===== src/rtl/packet_source.sv =====
// Transmit end of a router channel: emits fixed-length test packets flit by flit over a
// 4-phase req/ack handshake and counts packets that have been fully handed over.
module packet_source #(
    parameter int ID        = 0,
    parameter int SIZE      = 8,
    parameter int DEST      = 0,
    parameter int PKT_FLITS = 4,
    parameter int GAP       = 0,
    parameter int CNT_BITS  = 16
) (
    input  logic                i_clk,
    input  logic                i_reset,
    input  logic                i_en,
    output logic                o_chReq,
    output logic [SIZE-1:0]     o_chFlit,
    input  logic                i_chAck,
    output logic                o_busy,
    output logic [CNT_BITS-1:0] o_pktCount
);

    localparam int              SUM_W     = ((SIZE > CNT_BITS) ? SIZE : CNT_BITS) + 9;
    localparam logic [7:0]      LAST_IDX  = 8'(PKT_FLITS - 1);
    localparam logic [15:0]     GAP_LAST  = 16'((GAP > 0) ? GAP - 1 : 0);
    localparam logic [SIZE-1:0] HEAD_FLIT = SIZE'(DEST);

    if (PKT_FLITS < 2 || PKT_FLITS > 256 || ID < 0) begin : g_badParams
        $error("packet_source: PKT_FLITS must be 2..256 and ID non-negative");
    end

    typedef enum logic [1:0] {
        ST_IDLE,
        ST_REQ,
        ST_REL,
        ST_GAP
    } state_t;

    state_t           r_state;
    logic [7:0]       r_idx;
    logic [15:0]      r_gapCnt;
    logic [SUM_W-1:0] w_sum;
    logic [SIZE-1:0]  w_nextFlit;

    // Payload of flit idx+1 is (packet number + idx + 1); the packet number is the
    // counter value, which only advances once the packet is complete.
    assign w_sum      = SUM_W'(o_pktCount) + SUM_W'(r_idx) + SUM_W'(1);
    assign w_nextFlit = w_sum[SIZE-1:0];

    // A stray ack outside REQ is simply ignored; REL always waits for ack to drop.
    always_ff @(posedge i_clk or posedge i_reset) begin
        if (i_reset) begin
            r_state    <= ST_IDLE;
            r_idx      <= '0;
            r_gapCnt   <= '0;
            o_chReq    <= 1'b0;
            o_chFlit   <= '0;
            o_busy     <= 1'b0;
            o_pktCount <= '0;
        end else begin
            case (r_state)
                ST_IDLE: begin
                    if (i_en) begin
                        o_chFlit <= HEAD_FLIT;
                        o_chReq  <= 1'b1;
                        r_idx    <= '0;
                        o_busy   <= 1'b1;
                        r_state  <= ST_REQ;
                    end
                end
                ST_REQ: begin
                    if (i_chAck) begin
                        o_chReq <= 1'b0;
                        r_state <= ST_REL;
                    end
                end
                ST_REL: begin
                    if (!i_chAck) begin
                        if (r_idx != LAST_IDX) begin
                            r_idx    <= r_idx + 8'd1;
                            o_chFlit <= w_nextFlit;
                            o_chReq  <= 1'b1;
                            r_state  <= ST_REQ;
                        end else begin
                            o_pktCount <= o_pktCount + CNT_BITS'(1);
                            r_gapCnt   <= '0;
                            if (GAP > 0) begin
                                r_state <= ST_GAP;
                            end else begin
                                o_busy  <= 1'b0;
                                r_state <= ST_IDLE;
                            end
                        end
                    end
                end
                ST_GAP: begin
                    if (r_gapCnt == GAP_LAST) begin
                        o_busy  <= 1'b0;
                        r_state <= ST_IDLE;
                    end else begin
                        r_gapCnt <= r_gapCnt + 16'd1;
                    end
                end
                default: begin
                    o_busy  <= 1'b0;
                    r_state <= ST_IDLE;
                end
            endcase
        end
    end

endmodule

===== config.mk =====
export PLATFORM = ihp-sg13g2
export DESIGN_NAME = packet_source
export DESIGN_NICKNAME = d
export VERILOG_FILES = /design/src/rtl/packet_source.sv
export SDC_FILE = /design/constraint.sdc
export NUM_CORES = 1
export LEC_CHECK = 0
export ABC_AREA = 1
export BUFFER_PORTS_ARGS = -buffer_cell sg13g2_buf_2
export CELL_PAD_IN_SITES_DETAIL_PLACEMENT = 1
export CELL_PAD_IN_SITES_GLOBAL_PLACEMENT = 1
export CORE_ASPECT_RATIO = 2
export CORE_MARGIN = 22
export CORE_UTILIZATION = 34
export CTS_CLUSTER_DIAMETER = 50
export CTS_CLUSTER_SIZE = 8
export DETAILED_ROUTE_END_ITERATION = 6
export PLACE_DENSITY_LB_ADDON = 0.1
export SYNTH_ARGS = -nofsm -noshare
export SYNTH_HDL_FRONTEND = slang
export SYNTH_SLANG_ARGS = --single-unit

===== constraint.sdc =====
create_clock -name i_clk -period 1.4 [get_ports i_clk]
set_input_delay 0.28 -clock i_clk [delete_from_list [all_inputs] [get_ports i_clk]]
set_output_delay 0.28 -clock i_clk [all_outputs]
set_load 0.01 [all_outputs]

==> metrics.cfg, run 1 <==
[status]
status=finished clean

[route]
via_per_inst=5.52
wl_per_cell_um=25.6
drt_wl_total_um=11400
dr.first_iter.drc_count=96
num_vias=2468
first_pass_iters=4
ant_nets=0
drc=0

[job]
max_cap_violations=0

[clock_tree]
cts_hold_buf=0
clockBufferDepth=2
clk_latency_ns=0.18
path_clk_slew_ns=0.03
cts_buffers=9
h-tree-depth=3
clockRootBuffer=buf_8
clock_sinks=52
cts_tree=built

[placement]
port-buffer-count=29
placed_cell_area_mm2=0.00555
hpwl_um=9080
gp_congestion=0.491
dp.cells=403

[sta]
fin_crit_ns=1.38
fin_skew_ns=0.00498
max_freq_mhz=727
worst_pin_slew_ns=0.255
fin_hold_ws_ns=0.286
rsz0062_at_grt=true
slew_viol_final=0
drv_fanout=0
setup_viol=0
hold_viol=0
period_share=0.982
slew_headroom=0.898

[logic_synthesis]
synth_flop_cell=dfrbpq_1
synth_seq_cells=52
yosys_warnings=1
avgSynthCellArea_um2=15.2
yosys.area.top_type_share=0.525
synthTopCellsByArea=dfrbpq_1 52%, nand2_1 7.6%, inv_1 5.4%, o21ai_1 4.9%, nor2_1 4.5%
yosys.cell_types.count=25
syn_area_mm2=0.00485
ys_seq_area_frac=0.525
yosysTopAreaCell=dfrbpq_1
syn-num-nets=323
synthCells=319

[global_route]
overflow=0
grt_pass1_vias=2410
grt_max_degree=9
grt_usage=0.0581
grt_pass1_wl_um=16700
antenna_found_initial=0

[die]
fp.dieW_um=128
rows=44
tap_cells=0
dieHeight_um=213
core-area_mm2=0.0140
ioPinCount=30
dieArea_mm2=0.0274
start_util=0.347

[cells_and_area]
antenna_cells=0
drive_above_1_share=0.266
final_cells=447
nNetsFinal=449
synthToLayoutAreaGrowth_pct=27.9
postLayoutCellArea_mm2=0.00621

[worst_setup_path]
crit_type=reg -> reg
cp.arrival_ns=1.43
critPathCaptureType=flip-flop
startpoint=r_idx[6]
cp-start-kind=flip-flop
r2r_start=r_idx[6]
cp.required_ns=1.46
cp_max_fo=4

[min_path]
worstHoldStart=o_pktCount[15]
min_path_type=reg -> reg

[pwr]
power_density_mw_per_mm2=462
p_leak_nw=472
vdd_drop_max_mv=5.50
finalPower_mw=2.87

critical path, cell delays in order (launching register included):
cell	delay, ns
dfrbpq_2	0.20
inv_4	0.03
nand4_1	0.13
nor4_2	0.18
nand2_2	0.12
nand2_2	0.05
nand2_2	0.08
nor2b_2	0.10
nand2_2	0.10
nor3_2	0.14
nor2_1	0.07
nor3_2	0.06
cells by family after synthesis:
| logic type | after synthesis | share of synthesized area |
|---|---|---|
| compound gates | 53 | 0.102 |
| xor+xnor | 18 | 0.0538 |
| buf+inv | 53 | 0.0624 |
| flops | 52 | 0.525 |
| simple gates | 143 | 0.256 |
sequential cells by signal (all words and copies together), names as in the netlist:
signal / flops
r_idx: 8
o_busy: 1
o_chReq: 1
o_chFlit: 8
r_gapCnt: 16
r_state: 2
o_pktCount: 16
layout by cell type (no fill, tap or decap), types with 18 or more instances in the layout:
cell       n
buf_1     67
inv_1     48
buf_2     45
dfrbpq_1  42
nand2_1   39
o21ai_1   26
nor2_1    23
nand3_1   19
a21oi_1   19
nand2_2   18
final timing paths:
check                                 end  slack, ns  cells past startpoint
setup reg to reg             r_gapCnt[13]       0.02                     11
hold / removal             o_pktCount[15]       0.29                      1
max in group asynchronous     o_chFlit[7]       0.62                      4
min in group asynchronous     o_chFlit[0]       0.39                      2
setup / recovery             r_gapCnt[13]       0.02                     11
hold reg to reg            o_pktCount[15]       0.29                      1
routing by layer:
metal / wire length [µm] / GRT usage
Metal2: 7610 / 0.182
Metal3: 3600 / 0.0645
Metal4: 210 / 0
Metal5: 0 / 0
power by group:
group | switching (mW) | internal, mW
combinational | 0.0338 | 0.0186
clock | 0.388 | 0.482
sequential | 0.00496 | 1.94
total | 0.427 | 2.44
cell usage after synthesis (5+ instances only):
cell type,instances
nand2_2,6
nor3_1,8
xnor2_1,12
nand3_1,19
xor2_1,6
o21ai_1,26
nand4_1,6
a21oi_1,21
nor4_1,5
inv_1,48
nand2_1,51
dfrbpq_1,52
nor2_1,30
nor2_2,5
stage by stage:
stage	setup slack [ns]	utilization	TNS, ns
after global routing	-0.0846	0.444	-0.690
after floorplan	0.00197	-	0
final	0.0245	0.444	0
after detailed placement	0.0124	0.397	0
after global placement	0.0235	0.397	0
after CTS	0.00118	0.414	0
timing repair:
item,4_1_cts,5_1_grt
gates resized for setup,0,52
setup buffers,1,30
pin swaps,1,22
setup endpoints to repair,2,37
area by class of cell:
type / instances / area, µm²
timing repair buffer: 116 / 980
clock buffer: 9 / 212
inverter: 52 / 305
sequential: 52 / 2570
fill: 1030 / 7770
clock inverter: 4 / 21.8
multi-input combinational: 214 / 2120
Note: power is estimated with default switching activity, not from simulation.
==> inputs of run 2 (changes only) <==
- CORE_UTILIZATION: 34 -> 42
==> metrics.cfg, run 2 (synthesized netlist as in run 1, its figures left out) <==
[cells_and_area]
final_cells=436
synthToLayoutAreaGrowth_pct=26.5
drive_above_1_share=0.264
final_util=0.536
mostFrequentLayoutCells=57 x buf_1, 48 x inv_1, 45 x dfrbpq_1
antenna_cells=0
top_regs=o_pktCount x16, r_gapCnt x16
final_common_cell=buf_1
nNetsFinal=438

[route]
first_pass_iters=4
wl_per_cell_um=24.4
drt_wl_total_um=10700
dr.first_iter.drc_count=106
ant_nets=0
num_vias=2434
via_per_inst=5.58
drc=0

[worst_setup_path]
cp.arrival_ns=1.46
cpMostUsedCell=nand2_2
cp-start-kind=flip-flop
reg2reg_to=o_pktCount[15]
cp_top_family=simple AND/OR/NAND/NOR gates
cp_max_fo=5
critPathCaptureType=flip-flop
ff2ff_setup_slack_ns=0.002
cp_slowest_cell=dfrbpq_2
worstPathCellList=nand2_2 -> nor3_2 -> nand3_1 -> nor4_2 -> nand2_2 -> nor2_2 -> nand2_2 -> nor2_2 -> nand4_1 -> xnor2_1
cp.required_ns=1.46
reg2reg_depth=10
r2r_start=o_pktCount[1]
max_stage_delay_ns=0.20
path_buf_inv=0
crit_type=reg -> reg

[sta]
setup_viol=0
slew_viol_final=0
rsz0062_at_grt=true
fin_hold_ws_ns=0.284
period_share=0.998
fin_crit_ns=1.40
slew_headroom=0.901
fin_skew_ns=0.00379
drv_fanout=0
worst_pin_slew_ns=0.249
hold_viol=0
max_freq_mhz=715
worst_slack_ns=0.00210

[pwr]
finalPower_mw=2.85
p_leak_nw=321
vdd_drop_max_mv=4.29
power_density_mw_per_mm2=463

[clock_tree]
clockRootBuffer=buf_8
h-tree-depth=3
cts_tree=built
clockBufferDepth=2
cts_buffers=9
clock_sinks=52
clk_latency_ns=0.18
path_clk_slew_ns=0.03

[global_route]
grt_pass1_vias=2434
grt_max_degree=9
grt_pass1_wl_um=16200
antenna_found_initial=0
overflow=0
grt_usage=0.0643

[die]
fp.dieW_um=120
ioPinCount=30
core-area_mm2=0.0115
start_util=0.423
tap_cells=0
rows=40
dieArea_mm2=0.0235
dieHeight_um=196

[placement]
dp.cells=400
gp_congestion=0.483
dpl_worst_slack_ns=-0.0476
hpwl_um=8540
port-buffer-count=29

[job]
max_cap_violations=0

[min_path]
hold_depth=2
worstHoldStart=o_chFlit[6]
whs_endpoint=o_chFlit[6]
min_path_type=reg -> reg

[status]
status=finished clean

-- run 2: changes by cell type in the layout (fill, tap and decap cells not counted), moves of 2 or more --
cell / previous run / this run
buf_1: 67 / 57
buf_2: 45 / 43
dfrbpq_1: 42 / 45
dfrbpq_2: 10 / 7
inv_2: 6 / 4
inv_4: 2 / 4
-- run 2: layout make-up --
type / instances / area, µm²
inverter: 52 / 312
timing repair buffer: 105 / 904
sequential: 52 / 2560
fill: 813 / 5330
multi-input combinational: 214 / 2130
clock inverter: 4 / 21.8
clock buffer: 9 / 212
-- run 2: stage by stage --
step / cell area (µm²) / setup TNS (ns)
5_1_grt: 6140 / -1.17
4_1_cts: 5960 / -0.194
2_1_floorplan: 4850 / 0
6_report: 6140 / 0
3_5_place_dp: 5530 / -0.397
3_3_place_gp: 5530 / -0.517
-- run 2: timing repair --
| action | CTS | global route |
|---|---|---|
| pin swaps | 7 | 17 |
| setup buffers | 14 | 9 |
| hold buffers | 0 | 0 |
| endpoints found under the setup margin | 17 | 50 |
| gates resized for setup | 22 | 29 |
-- run 2: how the worst max path moves through the flow --
stage | cells after the start | to | slack, ns | startpoint
3_3_place_gp | 10 | r_gapCnt[15] | -0.06 | r_idx[7]
6_report | 10 | o_pktCount[15] | 0.002 | o_pktCount[1]
5_1_grt | 10 | o_pktCount[15] | -0.09 | o_pktCount[1]
4_1_cts | 9 | o_pktCount[6] | -0.03 | r_idx[4]
3_5_place_dp | 10 | r_gapCnt[15] | -0.05 | r_idx[7]
2_1_floorplan | 1 | o_busy | 0.002 | i_reset
-- run 2: worst register-to-register path, stage by stage (launching register included) --
cell	delay, ns
dfrbpq_2	0.20
nand2_2	0.06
nor3_2	0.09
nand3_1	0.15
nor4_2	0.20
nand2_2	0.10
nor2_2	0.08
nand2_2	0.06
nor2_2	0.10
nand4_1	0.12
xnor2_1	0.11
-- run 2: per-layer routing --
metal,GRT usage,routed length [µm],vias to the layer above
Metal1,-,-,1311
Metal2,0.203,7420,1098
Metal3,0.0698,3140,25
Metal4,0.000400,98,0
Metal5,0,0,-
-- run 2: power breakdown --
part	switching (mW)	internal, mW
registers	0.00593	1.94
logic	0.0341	0.0175
clock network	0.366	0.482
==> inputs of run 3 (changes only) <==
- CTS_CLUSTER_SIZE: 8 -> not set
- RECOVER_POWER: not set -> 50
==> metrics.cfg, run 3 (synthesized netlist as in run 1, its figures left out) <==
[status]
status=finished, violations left
violations=setup timing

[cells_and_area]
drive_above_1_share=0.222
nNetsFinal=438
synthToLayoutAreaGrowth_pct=25.9
final_cells=436
final_common_cell=buf_1
mostFrequentLayoutCells=75 x buf_1, 48 x inv_1, 45 x dfrbpq_1
multi_input_area_mm2=0.00213
antenna_cells=0
nFillCells=817
top_regs=o_pktCount x16, r_gapCnt x16
regArea_mm2=0.00256

[sta]
slew_viol_final=0
fin_crit_ns=1.40
period_share=1.00
fin_setup_tns_ns=-0.00430
max_freq_mhz=712
rsz0062_at_grt=true
slew_headroom=0.901
setup_viol=1
drv_fanout=0
worst_slack_ns=-0.00430
worst_pin_slew_ns=0.248
hold_viol=0
fin_hold_ws_ns=0.283
fin_skew_ns=0.00368

[worst_setup_path]
cp-start-kind=flip-flop
critPathCaptureType=flip-flop
cp.required_ns=1.46
cp.arrival_ns=1.46
reg2reg_to=o_pktCount[15]
cp_slowest_cell=nor4_2
cp_max_fo=5
reg2reg_depth=10
ff2ff_setup_slack_ns=-0.004
r2r_start=o_pktCount[1]
cp_top_family=simple AND/OR/NAND/NOR gates
cpMostUsedCell=nand2_2
path_buf_inv=0
crit_type=reg -> reg
worstPathCellList=nand2_2 -> nor3_2 -> nand3_1 -> nor4_2 -> nand2_2 -> nor2_2 -> nand2_2 -> nor2_2 -> nand4_1 -> xnor2_1
max_stage_delay_ns=0.21

[die]
dieArea_mm2=0.0235
rows=40
core-area_mm2=0.0115
tap_cells=0
fp.dieW_um=120
start_util=0.423
ioPinCount=30
dieHeight_um=196

[clock_tree]
path_clk_slew_ns=0.03
clk_latency_ns=0.18
h-tree-depth=3
cts_buffers=9
clockRootBuffer=buf_8
cts_tree=built
clock_sinks=52
cts_hold_buf=0
clockBufferDepth=2

[pwr]
p_leak_nw=322
vdd_drop_max_mv=7.48
finalPower_mw=2.84
power_density_mw_per_mm2=465

[route]
metal2_length_um=7350
drc=0
first_pass_iters=4
ant_nets=0
wl_metal4_um=139
dr.first_iter.drc_count=109
via_per_inst=5.58
wl_metal3_um=3150
drt_wl_total_um=10600
num_vias=2434
wl_per_cell_um=24.4

[min_path]
worstHoldStart=o_chFlit[6]
min_path_type=reg -> reg
hold_depth=2
whs_endpoint=o_chFlit[6]

[placement]
gp_congestion=0.483
dp.cells=400
hpwl_um=8540
port-buffer-count=29

[global_route]
grt_usage=0.0643
grt_max_degree=9
grt_pass1_wl_um=16200
antenna_found_initial=0
overflow=0
grt_pass1_vias=2434

[job]
max_cap_violations=0

==> run 3: cell types whose count changed in the layout (fill, tap and decap cells not counted) <==
cell,previous run,this run
buf_2,43,25
buf_1,57,75
==> run 3: through the flow <==
stage                     setup slack (ns)  area, µm²  utilization
after floorplan                    0.00197       4850            -
after global placement             -0.0560       5530        0.483
after detailed placement           -0.0476       5530        0.483
after CTS                          -0.0290       5960        0.520
after global routing               -0.0934       6110        0.533
final                             -0.00430       6110        0.533
==> run 3: worst max path at each step <==
stage,end,from,slack (ns),depth (start not counted)
final,o_pktCount[15],o_pktCount[1],-0.004,10
after global routing,o_pktCount[15],o_pktCount[1],-0.09,10
after CTS,o_pktCount[6],r_idx[4],-0.03,9
after detailed placement,r_gapCnt[15],r_idx[7],-0.05,10
after global placement,r_gapCnt[15],r_idx[7],-0.06,10
after floorplan,o_busy,i_reset,0.002,1
==> run 3: cell type report <==
cell class / instances / area share
multi-input cells: 214 / 0.349
inverters: 52 / 0.0511
repair buffers: 105 / 0.143
clock inverters: 4 / 0.00356
clock buffers: 9 / 0.0347
flip-flops and latches: 52 / 0.419
==> run 3: power by group <==
| part | switching (mW) | internal [mW] |
|---|---|---|
| Combinational | 0.0340 | 0.0155 |
| Clock | 0.364 | 0.482 |
| Sequential | 0.00586 | 1.94 |
| Total | 0.404 | 2.44 |
==> run 3: per-layer routing <==
layer   part of all wire  vias to the layer above  track usage
Metal5                 0                        -            0
Metal2              0.69                     1095        0.203
Metal3              0.30                       27       0.0698
Metal4             0.013                        0     0.000400
Metal1                 -                     1312            -
==> run 3: what timing repair did <==
action	4_1_cts	5_1_grt
endpoints found under the setup margin	17	50
pin swaps	7	17
gates resized for setup	22	29
setup buffers	14	9
==> run 3: worst reg2reg max path: cells and delay by family (launching register included) <==
family | cells | stage delay (ns)
flops | 1 | 0.20
xor+xnor | 1 | 0.12
simple gates | 9 | 0.98
